**src/rtl/mem_stage.sv**
```systemverilog
// RV32 memory-access stage: issues loads/stores on a req/gnt/rvalid bus,
// aligns and extends load data, flags misalignment and bus timeouts.
`timescale 1ns/1ps
module mem_stage #(
    parameter int unsigned RADDR_WIDTH    = 5,
    parameter int unsigned RDATA_WIDTH    = 32,
    parameter int unsigned TIMEOUT_CYCLES = 255
) (
    input  logic                   clk_i,
    input  logic                   rst_i,
    input  logic                   valid_i,
    input  logic [3:0]             mem_op_i,
    input  logic [31:0]            mem_addr_i,
    input  logic [31:0]            mem_wdata_i,
    input  logic [RADDR_WIDTH-1:0] reg_waddr_i,
    input  logic                   reg_we_i,
    input  logic [RDATA_WIDTH-1:0] reg_wdata_i,
    output logic                   stall_o,
    output logic                   data_req_o,
    output logic                   data_we_o,
    output logic [31:0]            data_addr_o,
    output logic [3:0]             data_be_o,
    output logic [31:0]            data_wdata_o,
    input  logic                   data_gnt_i,
    input  logic                   data_rvalid_i,
    input  logic [31:0]            data_rdata_i,
    output logic [RADDR_WIDTH-1:0] reg_waddr_o,
    output logic                   reg_we_o,
    output logic [RDATA_WIDTH-1:0] reg_wdata_o,
    output logic                   exc_misaligned_o,
    output logic                   exc_bus_err_o
);

    localparam int unsigned CNT_W = $clog2(TIMEOUT_CYCLES + 1);
    localparam logic [CNT_W-1:0] CNT_LAST = CNT_W'(TIMEOUT_CYCLES - 1);

    typedef enum logic [1:0] {IDLE, REQ, WAIT, DONE} state_t;
    typedef enum logic [1:0] {SZ_BYTE, SZ_HALF, SZ_WORD} size_t;

    state_t                 state_q, state_d;
    logic [CNT_W-1:0]       cnt_q;
    logic [RDATA_WIDTH-1:0] ld_q;

    logic       is_load, is_store, is_signed, mem_op, misaligned;
    size_t      size;
    logic [3:0] be_d;
    logic [31:0] wdata_d;
    logic [RDATA_WIDTH-1:0] ld_ext;
    logic [7:0]  ld_byte;
    logic [15:0] ld_half;
    logic        start, timeout;

    always_comb begin
        is_load   = 1'b0;
        is_store  = 1'b0;
        is_signed = 1'b0;
        size      = SZ_BYTE;
        case (mem_op_i)
            4'b0001: begin is_load  = 1'b1; is_signed = 1'b1; size = SZ_BYTE; end
            4'b0010: begin is_load  = 1'b1; is_signed = 1'b1; size = SZ_HALF; end
            4'b0011: begin is_load  = 1'b1; size = SZ_WORD; end
            4'b0100: begin is_load  = 1'b1; size = SZ_BYTE; end
            4'b0101: begin is_load  = 1'b1; size = SZ_HALF; end
            4'b1001: begin is_store = 1'b1; size = SZ_BYTE; end
            4'b1010: begin is_store = 1'b1; size = SZ_HALF; end
            4'b1011: begin is_store = 1'b1; size = SZ_WORD; end
            default: ;
        endcase
    end

    assign mem_op     = valid_i & (is_load | is_store);
    assign misaligned = ((size == SZ_HALF) && mem_addr_i[0]) ||
                        ((size == SZ_WORD) && (mem_addr_i[1:0] != 2'b00));

    always_comb begin
        be_d    = 4'b1111;
        wdata_d = mem_wdata_i;
        case (size)
            SZ_BYTE: begin
                be_d    = 4'b0001 << mem_addr_i[1:0];
                wdata_d = {4{mem_wdata_i[7:0]}};
            end
            SZ_HALF: begin
                be_d    = mem_addr_i[1] ? 4'b1100 : 4'b0011;
                wdata_d = {2{mem_wdata_i[15:0]}};
            end
            default: ;
        endcase
    end

    always_comb begin
        ld_byte = data_rdata_i[8*mem_addr_i[1:0] +: 8];
        ld_half = mem_addr_i[1] ? data_rdata_i[31:16] : data_rdata_i[15:0];
        ld_ext  = data_rdata_i;
        case (size)
            SZ_BYTE: ld_ext = {{24{is_signed & ld_byte[7]}}, ld_byte};
            SZ_HALF: ld_ext = {{16{is_signed & ld_half[15]}}, ld_half};
            default: ;
        endcase
    end

    always_comb begin
        state_d          = state_q;
        start            = 1'b0;
        timeout          = 1'b0;
        stall_o          = 1'b0;
        reg_we_o         = reg_we_i & valid_i;
        reg_waddr_o      = reg_waddr_i;
        reg_wdata_o      = reg_wdata_i;
        exc_misaligned_o = 1'b0;
        exc_bus_err_o    = 1'b0;
        case (state_q)
            IDLE: begin
                if (mem_op) begin
                    reg_we_o = 1'b0;
                    if (misaligned) begin
                        exc_misaligned_o = 1'b1;
                    end else begin
                        stall_o = 1'b1;
                        start   = 1'b1;
                        state_d = REQ;
                    end
                end
            end
            REQ: begin
                stall_o  = 1'b1;
                reg_we_o = 1'b0;
                if (data_gnt_i)             state_d = WAIT;
                else if (cnt_q == CNT_LAST) timeout = 1'b1;
            end
            WAIT: begin
                stall_o  = 1'b1;
                reg_we_o = 1'b0;
                if (data_rvalid_i)          state_d = DONE;
                else if (cnt_q == CNT_LAST) timeout = 1'b1;
            end
            DONE: begin
                state_d = IDLE;
                if (is_load) reg_wdata_o = ld_q;
                else         reg_we_o    = 1'b0;
            end
            default: state_d = IDLE;
        endcase
        // A timeout aborts the access and releases the pipeline in the same cycle.
        if (timeout) begin
            stall_o       = 1'b0;
            exc_bus_err_o = 1'b1;
            state_d       = IDLE;
        end
        if (rst_i) begin
            stall_o          = 1'b0;
            reg_we_o         = 1'b0;
            reg_waddr_o      = '0;
            reg_wdata_o      = '0;
            exc_misaligned_o = 1'b0;
            exc_bus_err_o    = 1'b0;
        end
    end

    always_ff @(posedge clk_i or posedge rst_i) begin
        if (rst_i) begin
            state_q      <= IDLE;
            data_req_o   <= 1'b0;
            data_we_o    <= 1'b0;
            data_addr_o  <= '0;
            data_be_o    <= '0;
            data_wdata_o <= '0;
            cnt_q        <= '0;
            ld_q         <= '0;
        end else begin
            state_q <= state_d;
            if (start) begin
                data_req_o   <= 1'b1;
                data_we_o    <= is_store;
                data_addr_o  <= {mem_addr_i[31:2], 2'b00};
                data_be_o    <= be_d;
                data_wdata_o <= wdata_d;
                cnt_q        <= '0;
            end else begin
                if ((state_q == REQ) || (state_q == WAIT)) cnt_q <= cnt_q + 1'b1;
                if (((state_q == REQ) && data_gnt_i) || timeout) data_req_o <= 1'b0;
            end
            if ((state_q == WAIT) && data_rvalid_i) ld_q <= ld_ext;
        end
    end

endmodule

```
**config.mk**
```make
export PLATFORM = asap7
export DESIGN_NAME = mem_stage
export DESIGN_NICKNAME = d
export VERILOG_FILES = /design/src/rtl/mem_stage.sv
export SDC_FILE = /design/constraint.sdc
export NUM_CORES = 1
export LEC_CHECK = 0
export ABC_AREA = 1
export ABC_CLOCK_PERIOD_IN_PS = 585
export BUFFER_PORTS_ARGS = -buffer_cell BUFx2_ASAP7_75t_R
export CORE_MARGIN = 1.2
export CORE_UTILIZATION = 50
export CORNER = BC
export DETAILED_ROUTE_END_ITERATION = 16
export PLACE_DENSITY = 0.78
export SLEW_MARGIN = 15
export SYNTH_ARGS = -nofsm -noshare
export SYNTH_HDL_FRONTEND = slang
export SYNTH_SLANG_ARGS = --single-unit
export TNS_END_PERCENT = 5
```
**constraint.sdc**
```tcl
# times in ps, capacitances in fF
create_clock -name clk_i -period 585 [get_ports clk_i]
set_clock_uncertainty 5 [all_clocks]
set_input_delay 87.75 -clock clk_i [delete_from_list [all_inputs] [get_ports clk_i]]
set_output_delay 87.75 -clock clk_i [all_outputs]
set_load 0.5 [all_outputs]
```
==> key figures, run 1 <==
Outcome
  • Status: finished clean

Critical path
  • WS Path Type: primary input to primary output
  • Worst EP arrival: 339 ps
  • CP Launch Point: mem_op_i[2]
  • CP required: 492 ps
  • CP max FO: 27
  • Crit path capture type: primary output
  • FF-to-FF Start: state_q[1]
  • CP startpoint kind: primary input

Power and ir drop
  • Psw: 548.3 uW
  • P_int: 825.6 uW
  • Pleak: 0.06226 uW
  • Switch share: 0.3991
  • Seq pwr share: 0.404
  • Clock Power Share: 0.114
  • Gate power share: 0.482
  • VDD IR max: 2.676 mV
  • Pwr/cell area: 10310 nW/um2

Floorplanning
  • # IOs: 254
  • Die Area: 293.0 um2
  • Die height: 17.12 um
  • Std cell rows: 53
  • Die width: 17.12 um
  • Core ar.: 209.4 um2
  • Initial Utilization: 0.5171

Global routing
  • GRT overflow: 0
  • Largest net degree at the start of global routing: 51
  • First-pass GRT wire length: 4080 um
  • Global-route usage over all layers: 0.1072
  • Global-route M3 utilization: 0.1964
  • GRT busiest layer: M2
  • Vias in the first global route: 7858
  • GR Util M4: 0.03451
  • M2 Use GR: 0.2405

Cells and area
  • Fillers: 1215
  • Final Util: 0.6364
  • Diode count: 0
  • Final Non-Filler Cells: 1307
  • Nets: 1339
  • Layout cell share with drive strength beyond 1: 0.3056
  • Area delta synth->final: 23.08%

STA
  • Worst-margin pin slew: 184.5 ps
  • Final period util: 0.7382
  • Rel. slew slack: 0.4234
  • Max frequency: 2.316 GHz
  • RSZ-0062 raised after global routing: false
  • Hold Violations, Final: 0
  • Setup violators final: 0
  • Pins Over Slew Limit: 0
  • Tmin final: 431.9 ps
  • Setup TNS: 0 ps

Worst hold path
  • Worst hold path class: flop to flop
  • Min-Delay Startpoint: data_wdata_o[23]

Clocking
  • Hold Buf Count CTS: 0
  • Setup bufs post-CTS: 0
  • Skew-Pair Late Insertion Delay: 52 ps
  • Clock sink count: 110
  • Reg clk slew, reported paths: 23 ps
  • CTS tree: built
  • CTS max path bufs: 2
  • PostCTS Resize Cnt: 0
  • # H-tree levels: 3
  • Root Buffer: BUFx4
  • CTS Buf Count: 9

Synthesis
  • Syn Inst Count: 862
  • Mapped Avg Cell Area: 0.1256 um2
  • Synth warn: 1
  • Synth Register Bits: 110
  • Synth Cell Area: 108.3 um2
  • Top_reg_cell synth: DFFASRHQNx1
  • Register area share after synthesis: 0.3851
  • Count of different cell masters after synthesis: 29
  • Ys async rst share: 1.000

Detailed routing
  • DR pass1 iterations: 4
  • Via count: 8415
  • Vias per inst: 6.438
  • Avg WL per Cell: 1.976 um
  • Antenna Nets Post-Route: 0
  • DRC Markers: 0
  • Initial DRC count: 243
  • Drt total wl: 2583 um

Job
  • Max-cap violations: 0

Placed design
  • Hpwl dp: 2108 um
  • PortBufs: 251
  • RD Place Congestion: 0.5893
  • Inst Count DP: 1291
## synth_stat cells, types with 11 or more instances
library cell / number / share of area
INVx1: 178 / 0.072
AOI21x1: 133 / 0.14
NOR2x1: 111 / 0.090
DFFASRHQNx1: 110 / 0.39
NAND2x1: 75 / 0.061
OA21x2: 56 / 0.053
OAI21x1: 43 / 0.046
BUFx2: 26 / 0.018
AND2x2: 23 / 0.019
AO21x1: 23 / 0.019
AOI22x1: 19 / 0.026
AND3x1: 16 / 0.013
BUFx3: 11 / 0.0089
## final cells by class
class                   count  area, um2  share of cell area
clock buffers              11      1.166            0.008752
clock inverters             5     0.7290            0.005470
tie cells                 112      4.899             0.03676
flip-flops and latches    110      41.70              0.3129
well taps                 106      3.091             0.02319
multi-input cells         522      54.33              0.4076
inverters                 180      7.961             0.05973
repair buffers            261      19.41              0.1456
## state kept, by name, summed over array words and instances (netlist names)
name	flops
cnt_q	8
data_addr_o	30
data_be_o	4
data_req_o	1
data_wdata_o	32
data_we_o	1
ld_q	32
state_q	2
## metrics by stage
| step | setup slack, ps | hold slack (ps) | power (uW) | area (um2) |
|---|---|---|---|---|
| floorplan | 80.72 | 33.03 | 1043 | 113.1 |
| global placement | 162.6 | 33.91 | 1217 | 131.4 |
| detailed placement | 159.3 | 34.43 | 1227 | 131.4 |
| CTS | 158.9 | 34.95 | 1377 | 133.3 |
| global route | 142.4 | 36.01 | 1430 | 133.3 |
| finish | 153.1 | 34.68 | 1374 | 133.3 |
## worst max-delay path, stage by stage
cell	delay, ps
BUFx2	18
INVx2	22
NAND2x2	48
OAI21x1	58
NAND2x1	34
AOI21x1	29
NOR3x1	14
BUFx2	16
## path summary, 6_finish.rpt
kind	to	slack, ps	cells past startpoint
worst min register to register	data_wdata_o[23]	35	1
worst max-delay path	stall_o	153	8
min in group asynchronous	data_wdata_o[22]	44	2
worst max register to register	ld_q[8]	273	6
max in group asynchronous	ld_q[10]	429	4
worst min-delay path	data_wdata_o[23]	35	1
## power groups by stage
| stage | sequential (uW) | combinational (uW) | clock [uW] |
|---|---|---|---|
| after CTS | 556 | 664 | 157 |
| final | 555 | 662 | 157 |
| after floorplan | 559 | 484 | 0 |
| after global placement | 563 | 654 | 0 |
| after detailed placement | 566 | 661 | 0 |
| after global routing | 563 | 701 | 166 |
## placed cells by master, fill, tap and decap left out, drive strengths merged
cell type	n
BUF	272
INV	184
AOI21	133
NOR2	113
DFFASRHQN	110
TIEHI	110
NAND2	76
OA21	56
OAI21	43
AND2	24
AO21	23
AOI22	19
AND3	16
AOI211	6
NAND3	5
OAI22	3
NOR3	2
TIELO	2
XOR2	1
OR2	1
AND4	1
CKINVDC	1
## kinds of logic after synthesis
group / after synthesis / share of synthesized area
simple gates: 238 / 0.1993
flops: 110 / 0.3851
xor+xnor: 1 / 0.001481
buf+inv: 228 / 0.1131
other cells: 2 / 0.0008079
compound gates: 283 / 0.3003
## routing by layer
layer  routed length [um]  share of wire  vias to the layer above
M4                    252          0.098                      187
M5                    235          0.091                        0
M1                      -              -                     3251
M7                      0              0                        -
M2                    913           0.35                     4419
M3                   1182           0.46                      558
M6                      0              0                        0
Power figures use the tool's default switching activity.
==> run 2: changes to the inputs <==
Settings changed: ABC_CLOCK_PERIOD_IN_PS 585 to 360, CORE_UTILIZATION 50 to 49, PLACE_DENSITY 0.78 to 0.8.
Clock period 585 ps to 360 ps, I/O delays scaled along.
==> run 2 against run 1 <==
Routed wire length increased by 0.77%; sequential share of layout area decreased by 0.42 points; hold slack got worse by 32 ps; global-route usage decreased by 0.15 points; clock power increased by 71%; sequential power increased by 63%; largest cell class unchanged; die area increased by 1.7%; combinational power increased by 62%; register-to-register slack got worse by 190 ps; critical path depth decreased by 1; core utilization decreased by 1.0 points.
==> key figures, run 2 (synthesis results as in run 1) <==
Outcome
  • Status: finished clean

STA
  • Rel. slew slack: 0.5206
  • RSZ-0062 raised after global routing: false
  • Setup TNS: 0 ps
  • Worst-margin pin slew: 153.4 ps
  • Tmin final: 334.5 ps
  • Pins Over Slew Limit: 0
  • Setup violators final: 0
  • Hold Violations, Final: 0
  • Final period util: 0.9293
  • Max frequency: 2.989 GHz

Clocking
  • CTS tree: built
  • Setup bufs post-CTS: 0
  • Root Buffer: BUFx4
  • Reg clk slew, reported paths: 31 ps
  • Hold Buf Count CTS: 0
  • Skew-Pair Late Insertion Delay: 52 ps
  • CTS Buf Count: 9
  • # H-tree levels: 3
  • CTS max path bufs: 2
  • Clock sink count: 110
  • PostCTS Resize Cnt: 0

Detailed routing
  • Vias per inst: 6.387
  • DR pass1 iterations: 4
  • Routed wl M3: 1181 um
  • Drt total wl: 2603 um
  • DRT M2 WL: 918 um
  • Via count: 8437
  • Antenna Nets Post-Route: 0
  • DRC Markers: 0
  • WL M4: 248 um
  • Initial DRC count: 108
  • Avg WL per Cell: 1.970 um

Cells and area
  • Area delta synth->final: 24.73%
  • Commonest non-fill, non-tap cells in the layout: BUFx2 (251), INVx1 (177), AOI21x1 (133)
  • Layout cell share with drive strength beyond 1: 0.3124
  • Diode count: 0
  • Final Util: 0.6261
  • Commonest non-fill, non-tap cell in the layout: BUFx2
  • Largest regs: data_wdata_o x32, ld_q x32, data_addr_o x30
  • Nets: 1351

Global routing
  • Global-route usage over all layers: 0.1057
  • First-pass GRT wire length: 4075 um
  • GRT overflow: 0
  • Largest net degree at the start of global routing: 61
  • Vias in the first global route: 7999

Power and ir drop
  • VDD IR max: 4.298 mV
  • Pleak: 0.06372 uW
  • Pwr/cell area: 16610 nW/um2

Floorplanning
  • Die height: 17.27 um
  • Initial Utilization: 0.5020
  • Die Area: 298.1 um2
  • Std cell rows: 54
  • # IOs: 254
  • Die width: 17.27 um
  • Core ar.: 215.7 um2

Critical path
  • CP startpoint kind: flop
  • Worst EP arrival: 276 ps
  • Crit path capture type: primary output
  • WS Path Type: flop to primary output
  • CP max FO: 9
  • CP required: 301 ps

Placed design
  • Hpwl dp: 2131 um
  • PortBufs: 251
  • RD Place Congestion: 0.5562

Job
  • Max-cap violations: 0

Worst hold path
  • Worst hold path class: primary input to flop
-- run 2: stage by stage --
| step | hold WS (ps) | setup slack [ps] | power (uW) | area, um2 | cells |
|---|---|---|---|---|---|
| 2_1_floorplan | 33.03 | 50.68 | 1692 | 113.1 | 972 |
| 4_1_cts | 3.193 | 24.13 | 2255 | 135.1 | 1321 |
| 3_3_place_gp | 33.93 | 67.57 | 1982 | 132.5 | 1305 |
| 5_1_grt | 1.348 | 10.25 | 2333 | 135.1 | 1321 |
| 3_5_place_dp | 34.30 | 64.56 | 1997 | 132.5 | 1305 |
| 6_report | 2.867 | 25.45 | 2244 | 135.1 | 1321 |
-- run 2: report_power, final --
part	switching, uW	internal (uW)	total (uW)
registers	122	779	902
clock network	178	90.2	268
logic	603	471	1070
-- run 2: per-layer routing --
layer  share of wire  track usage  vias to the layer above
M5             0.098      0.06481                        0
M2              0.35       0.2329                     4452
M6                 0            0                        0
M3              0.45       0.1952                      516
M1                 -            -                     3275
M4             0.095      0.03141                      194
M7                 0            0                        -
-- run 2: path summary, 6_finish.rpt --
check / from / endpoint / slack [ps] / cells past startpoint
max in group asynchronous: rst_i / data_wdata_o[23] / 228 / 3
worst min register to register: data_wdata_o[1] / data_wdata_o[1] / 35 / 1
min in group asynchronous: rst_i / ld_q[12] / 4 / 2
worst max-delay path: state_q[0] / stall_o / 25 / 7
worst max register to register: state_q[1] / ld_q[8] / 82 / 5
worst min-delay path: mem_addr_i[7] / data_addr_o[7] / 3 / 3
-- run 2: cell type report --
cell class / count / area [um2]
repair buffers: 273 / 20.46
inverters: 180 / 7.961
clock inverters: 6 / 1.487
clock buffers: 10 / 1.094
multi-input cells: 522 / 54.33
tie cells: 112 / 4.899
flip-flops and latches: 110 / 41.70
well taps: 108 / 3.149
fillers: 1192 / 80.66
-- run 2: worst max-delay path, cell delays in order (launching register included) --
cell         delay (ps)
DFFASRHQNx1          53
INVx1                24
NOR2x1               20
NOR2x1               19
INVx1                30
AOI21x1              42
NOR3x1               16
BUFx2                17
==> run 3: changes to the inputs <==
Settings changed: CORE_ASPECT_RATIO from default to 1.75, PLACE_DENSITY 0.8 to 0.79.
==> run 3 against run 2 <==
Routed wire length rose by 0.15%; sequential cell count did not move; largest power group unchanged; combinational power barely moved; clock power barely moved; fmax fell by 0.82%.
==> key figures, run 3 (synthesis results as in run 1) <==
Power and ir drop
  • P_int: 1344 uW
  • VDD IR max: 6.631 mV
  • Seq pwr share: 0.402
  • Psw: 901.6 uW
  • Pleak: 0.06311 uW
  • Clock Power Share: 0.120
  • Pwr/cell area: 16530 nW/um2
  • Switch share: 0.4015
  • Design Power: 2245 uW
  • Gate power share: 0.478

Clocking
  • # H-tree levels: 3
  • PostCTS Resize Cnt: 0
  • Clock sink count: 110
  • Setup bufs post-CTS: 0
  • Hold Buf Count CTS: 0
  • Skew-Pair Late Insertion Delay: 52 ps
  • CTS tree: built
  • CTS Buf Count: 9
  • Root Buffer: BUFx4
  • Reg clk slew, reported paths: 28 ps
  • CTS max path bufs: 2

Placed design
  • PortBufs: 251
  • Hpwl dp: 2163 um
  • RD Place Congestion: 0.5633
  • DP Area: 133.0 um2

Cells and area
  • Diode count: 0
  • Fillers: 1234
  • Nets: 1345
  • Commonest non-fill, non-tap cell in the layout: BUFx2
  • Area of the multi-input gates: 54.34 um2
  • Area delta synth->final: 25.47%
  • Final Util: 0.6253
  • Layout cell share with drive strength beyond 1: 0.3099
  • Design area: 135.9 um2
  • Commonest non-fill, non-tap cells in the layout: BUFx2 (251), INVx1 (177), AOI21x1 (133)
  • Largest regs: data_wdata_o x32, ld_q x32, data_addr_o x30
  • Reg area: 41.70 um2

Floorplanning
  • Die width: 13.64 um
  • Core ar.: 217.3 um2
  • Die height: 22.07 um
  • Initial Utilization: 0.4983
  • # IOs: 254
  • Die Area: 300.9 um2
  • Std cell rows: 72

STA
  • Setup TNS: 0 ps
  • RSZ-0062 raised after global routing: false
  • Final period util: 0.9370
  • Worst-margin pin slew: 161.4 ps
  • Pins Over Slew Limit: 0
  • Final hold slack: 4.625 ps
  • Rel. slew slack: 0.4957
  • Setup violators final: 0
  • Tmin final: 337.3 ps
  • Hold Violations, Final: 0
  • Max frequency: 2.965 GHz

Critical path
  • WS Path Type: flop to primary output
  • CP Launch Point: state_q[0]
  • CP max FO: 9
  • Crit path capture type: primary output
  • CP startpoint kind: flop
  • FF-to-FF Start: state_q[1]
  • CP required: 301 ps
  • Worst EP arrival: 278 ps

Detailed routing
  • Drt total wl: 2607 um
  • DRT M2 WL: 768 um
  • DRC Markers: 0
  • Initial DRC count: 101
  • Antenna Nets Post-Route: 0
  • Routed wl M3: 1372 um
  • Via count: 8309
  • Vias per inst: 6.150
  • WL M4: 305 um
  • Avg WL per Cell: 1.930 um
  • DR pass1 iterations: 4

Worst hold path
  • Min-Delay Startpoint: mem_addr_i[13]
  • Worst hold path class: primary input to flop

Global routing
  • Largest net degree at the start of global routing: 56
  • First-pass GRT wire length: 4012 um
  • Global-route usage over all layers: 0.1054
  • Vias in the first global route: 7958
  • GRT overflow: 0

Outcome
  • Status: finished clean

Job
  • Max-cap violations: 0
-- run 3: area by class of cell --
cell class,instances,area share
Multi-Input combinational cell,522,0.3999
Sequential cell,110,0.3069
Timing Repair Buffer,267,0.1467
Inverter,180,0.05859
Tie cell,112,0.03606
Tap cell,144,0.03090
Clock inverter,6,0.01288
Clock buffer,10,0.008048
-- run 3: final timing paths --
check	end	slack, ps	cells past startpoint
min in group asynchronous	ld_q[8]	34	2
max	stall_o	23	7
max reg2reg	data_wdata_o[0]	96	7
min	data_addr_o[13]	5	3
min reg2reg	data_wdata_o[16]	35	1
max in group asynchronous	data_wdata_o[6]	193	3
-- run 3: worst max-delay path, cell delays in order (launching register included) --
cell	delay (ps)
DFFASRHQNx1	53
INVx1	26
NOR2x1	20
NOR2x1	20
INVx1	30
AOI21x1	42
NOR3x1	15
BUFx2	17
-- run 3: routing by layer --
metal  vias to the layer above  GRT usage  share of wire
M5                           0    0.04449          0.062
M1                        3263          -              -
M2                        4417     0.1905           0.29
M6                           0          0              0
M4                         135    0.04551           0.12
M7                           -          0              0
M3                         494     0.2325           0.53
-- run 3: power groups by stage --
stage	Clock, uW	Sequential, uW	Combinational (uW)
finish	269	903	1070
CTS	272	904	1080
global route	284	916	1130
floorplan	0	906	786
global placement	0	917	1070
detailed placement	0	919	1080
-- run 3: metrics by stage --
step | std cells | worst slack [ps]
CTS | 1351 | 21.27
global route | 1351 | 10.84
floorplan | 972 | 50.68
detailed placement | 1335 | 57.39
finish | 1351 | 22.70
global placement | 1335 | 61.74
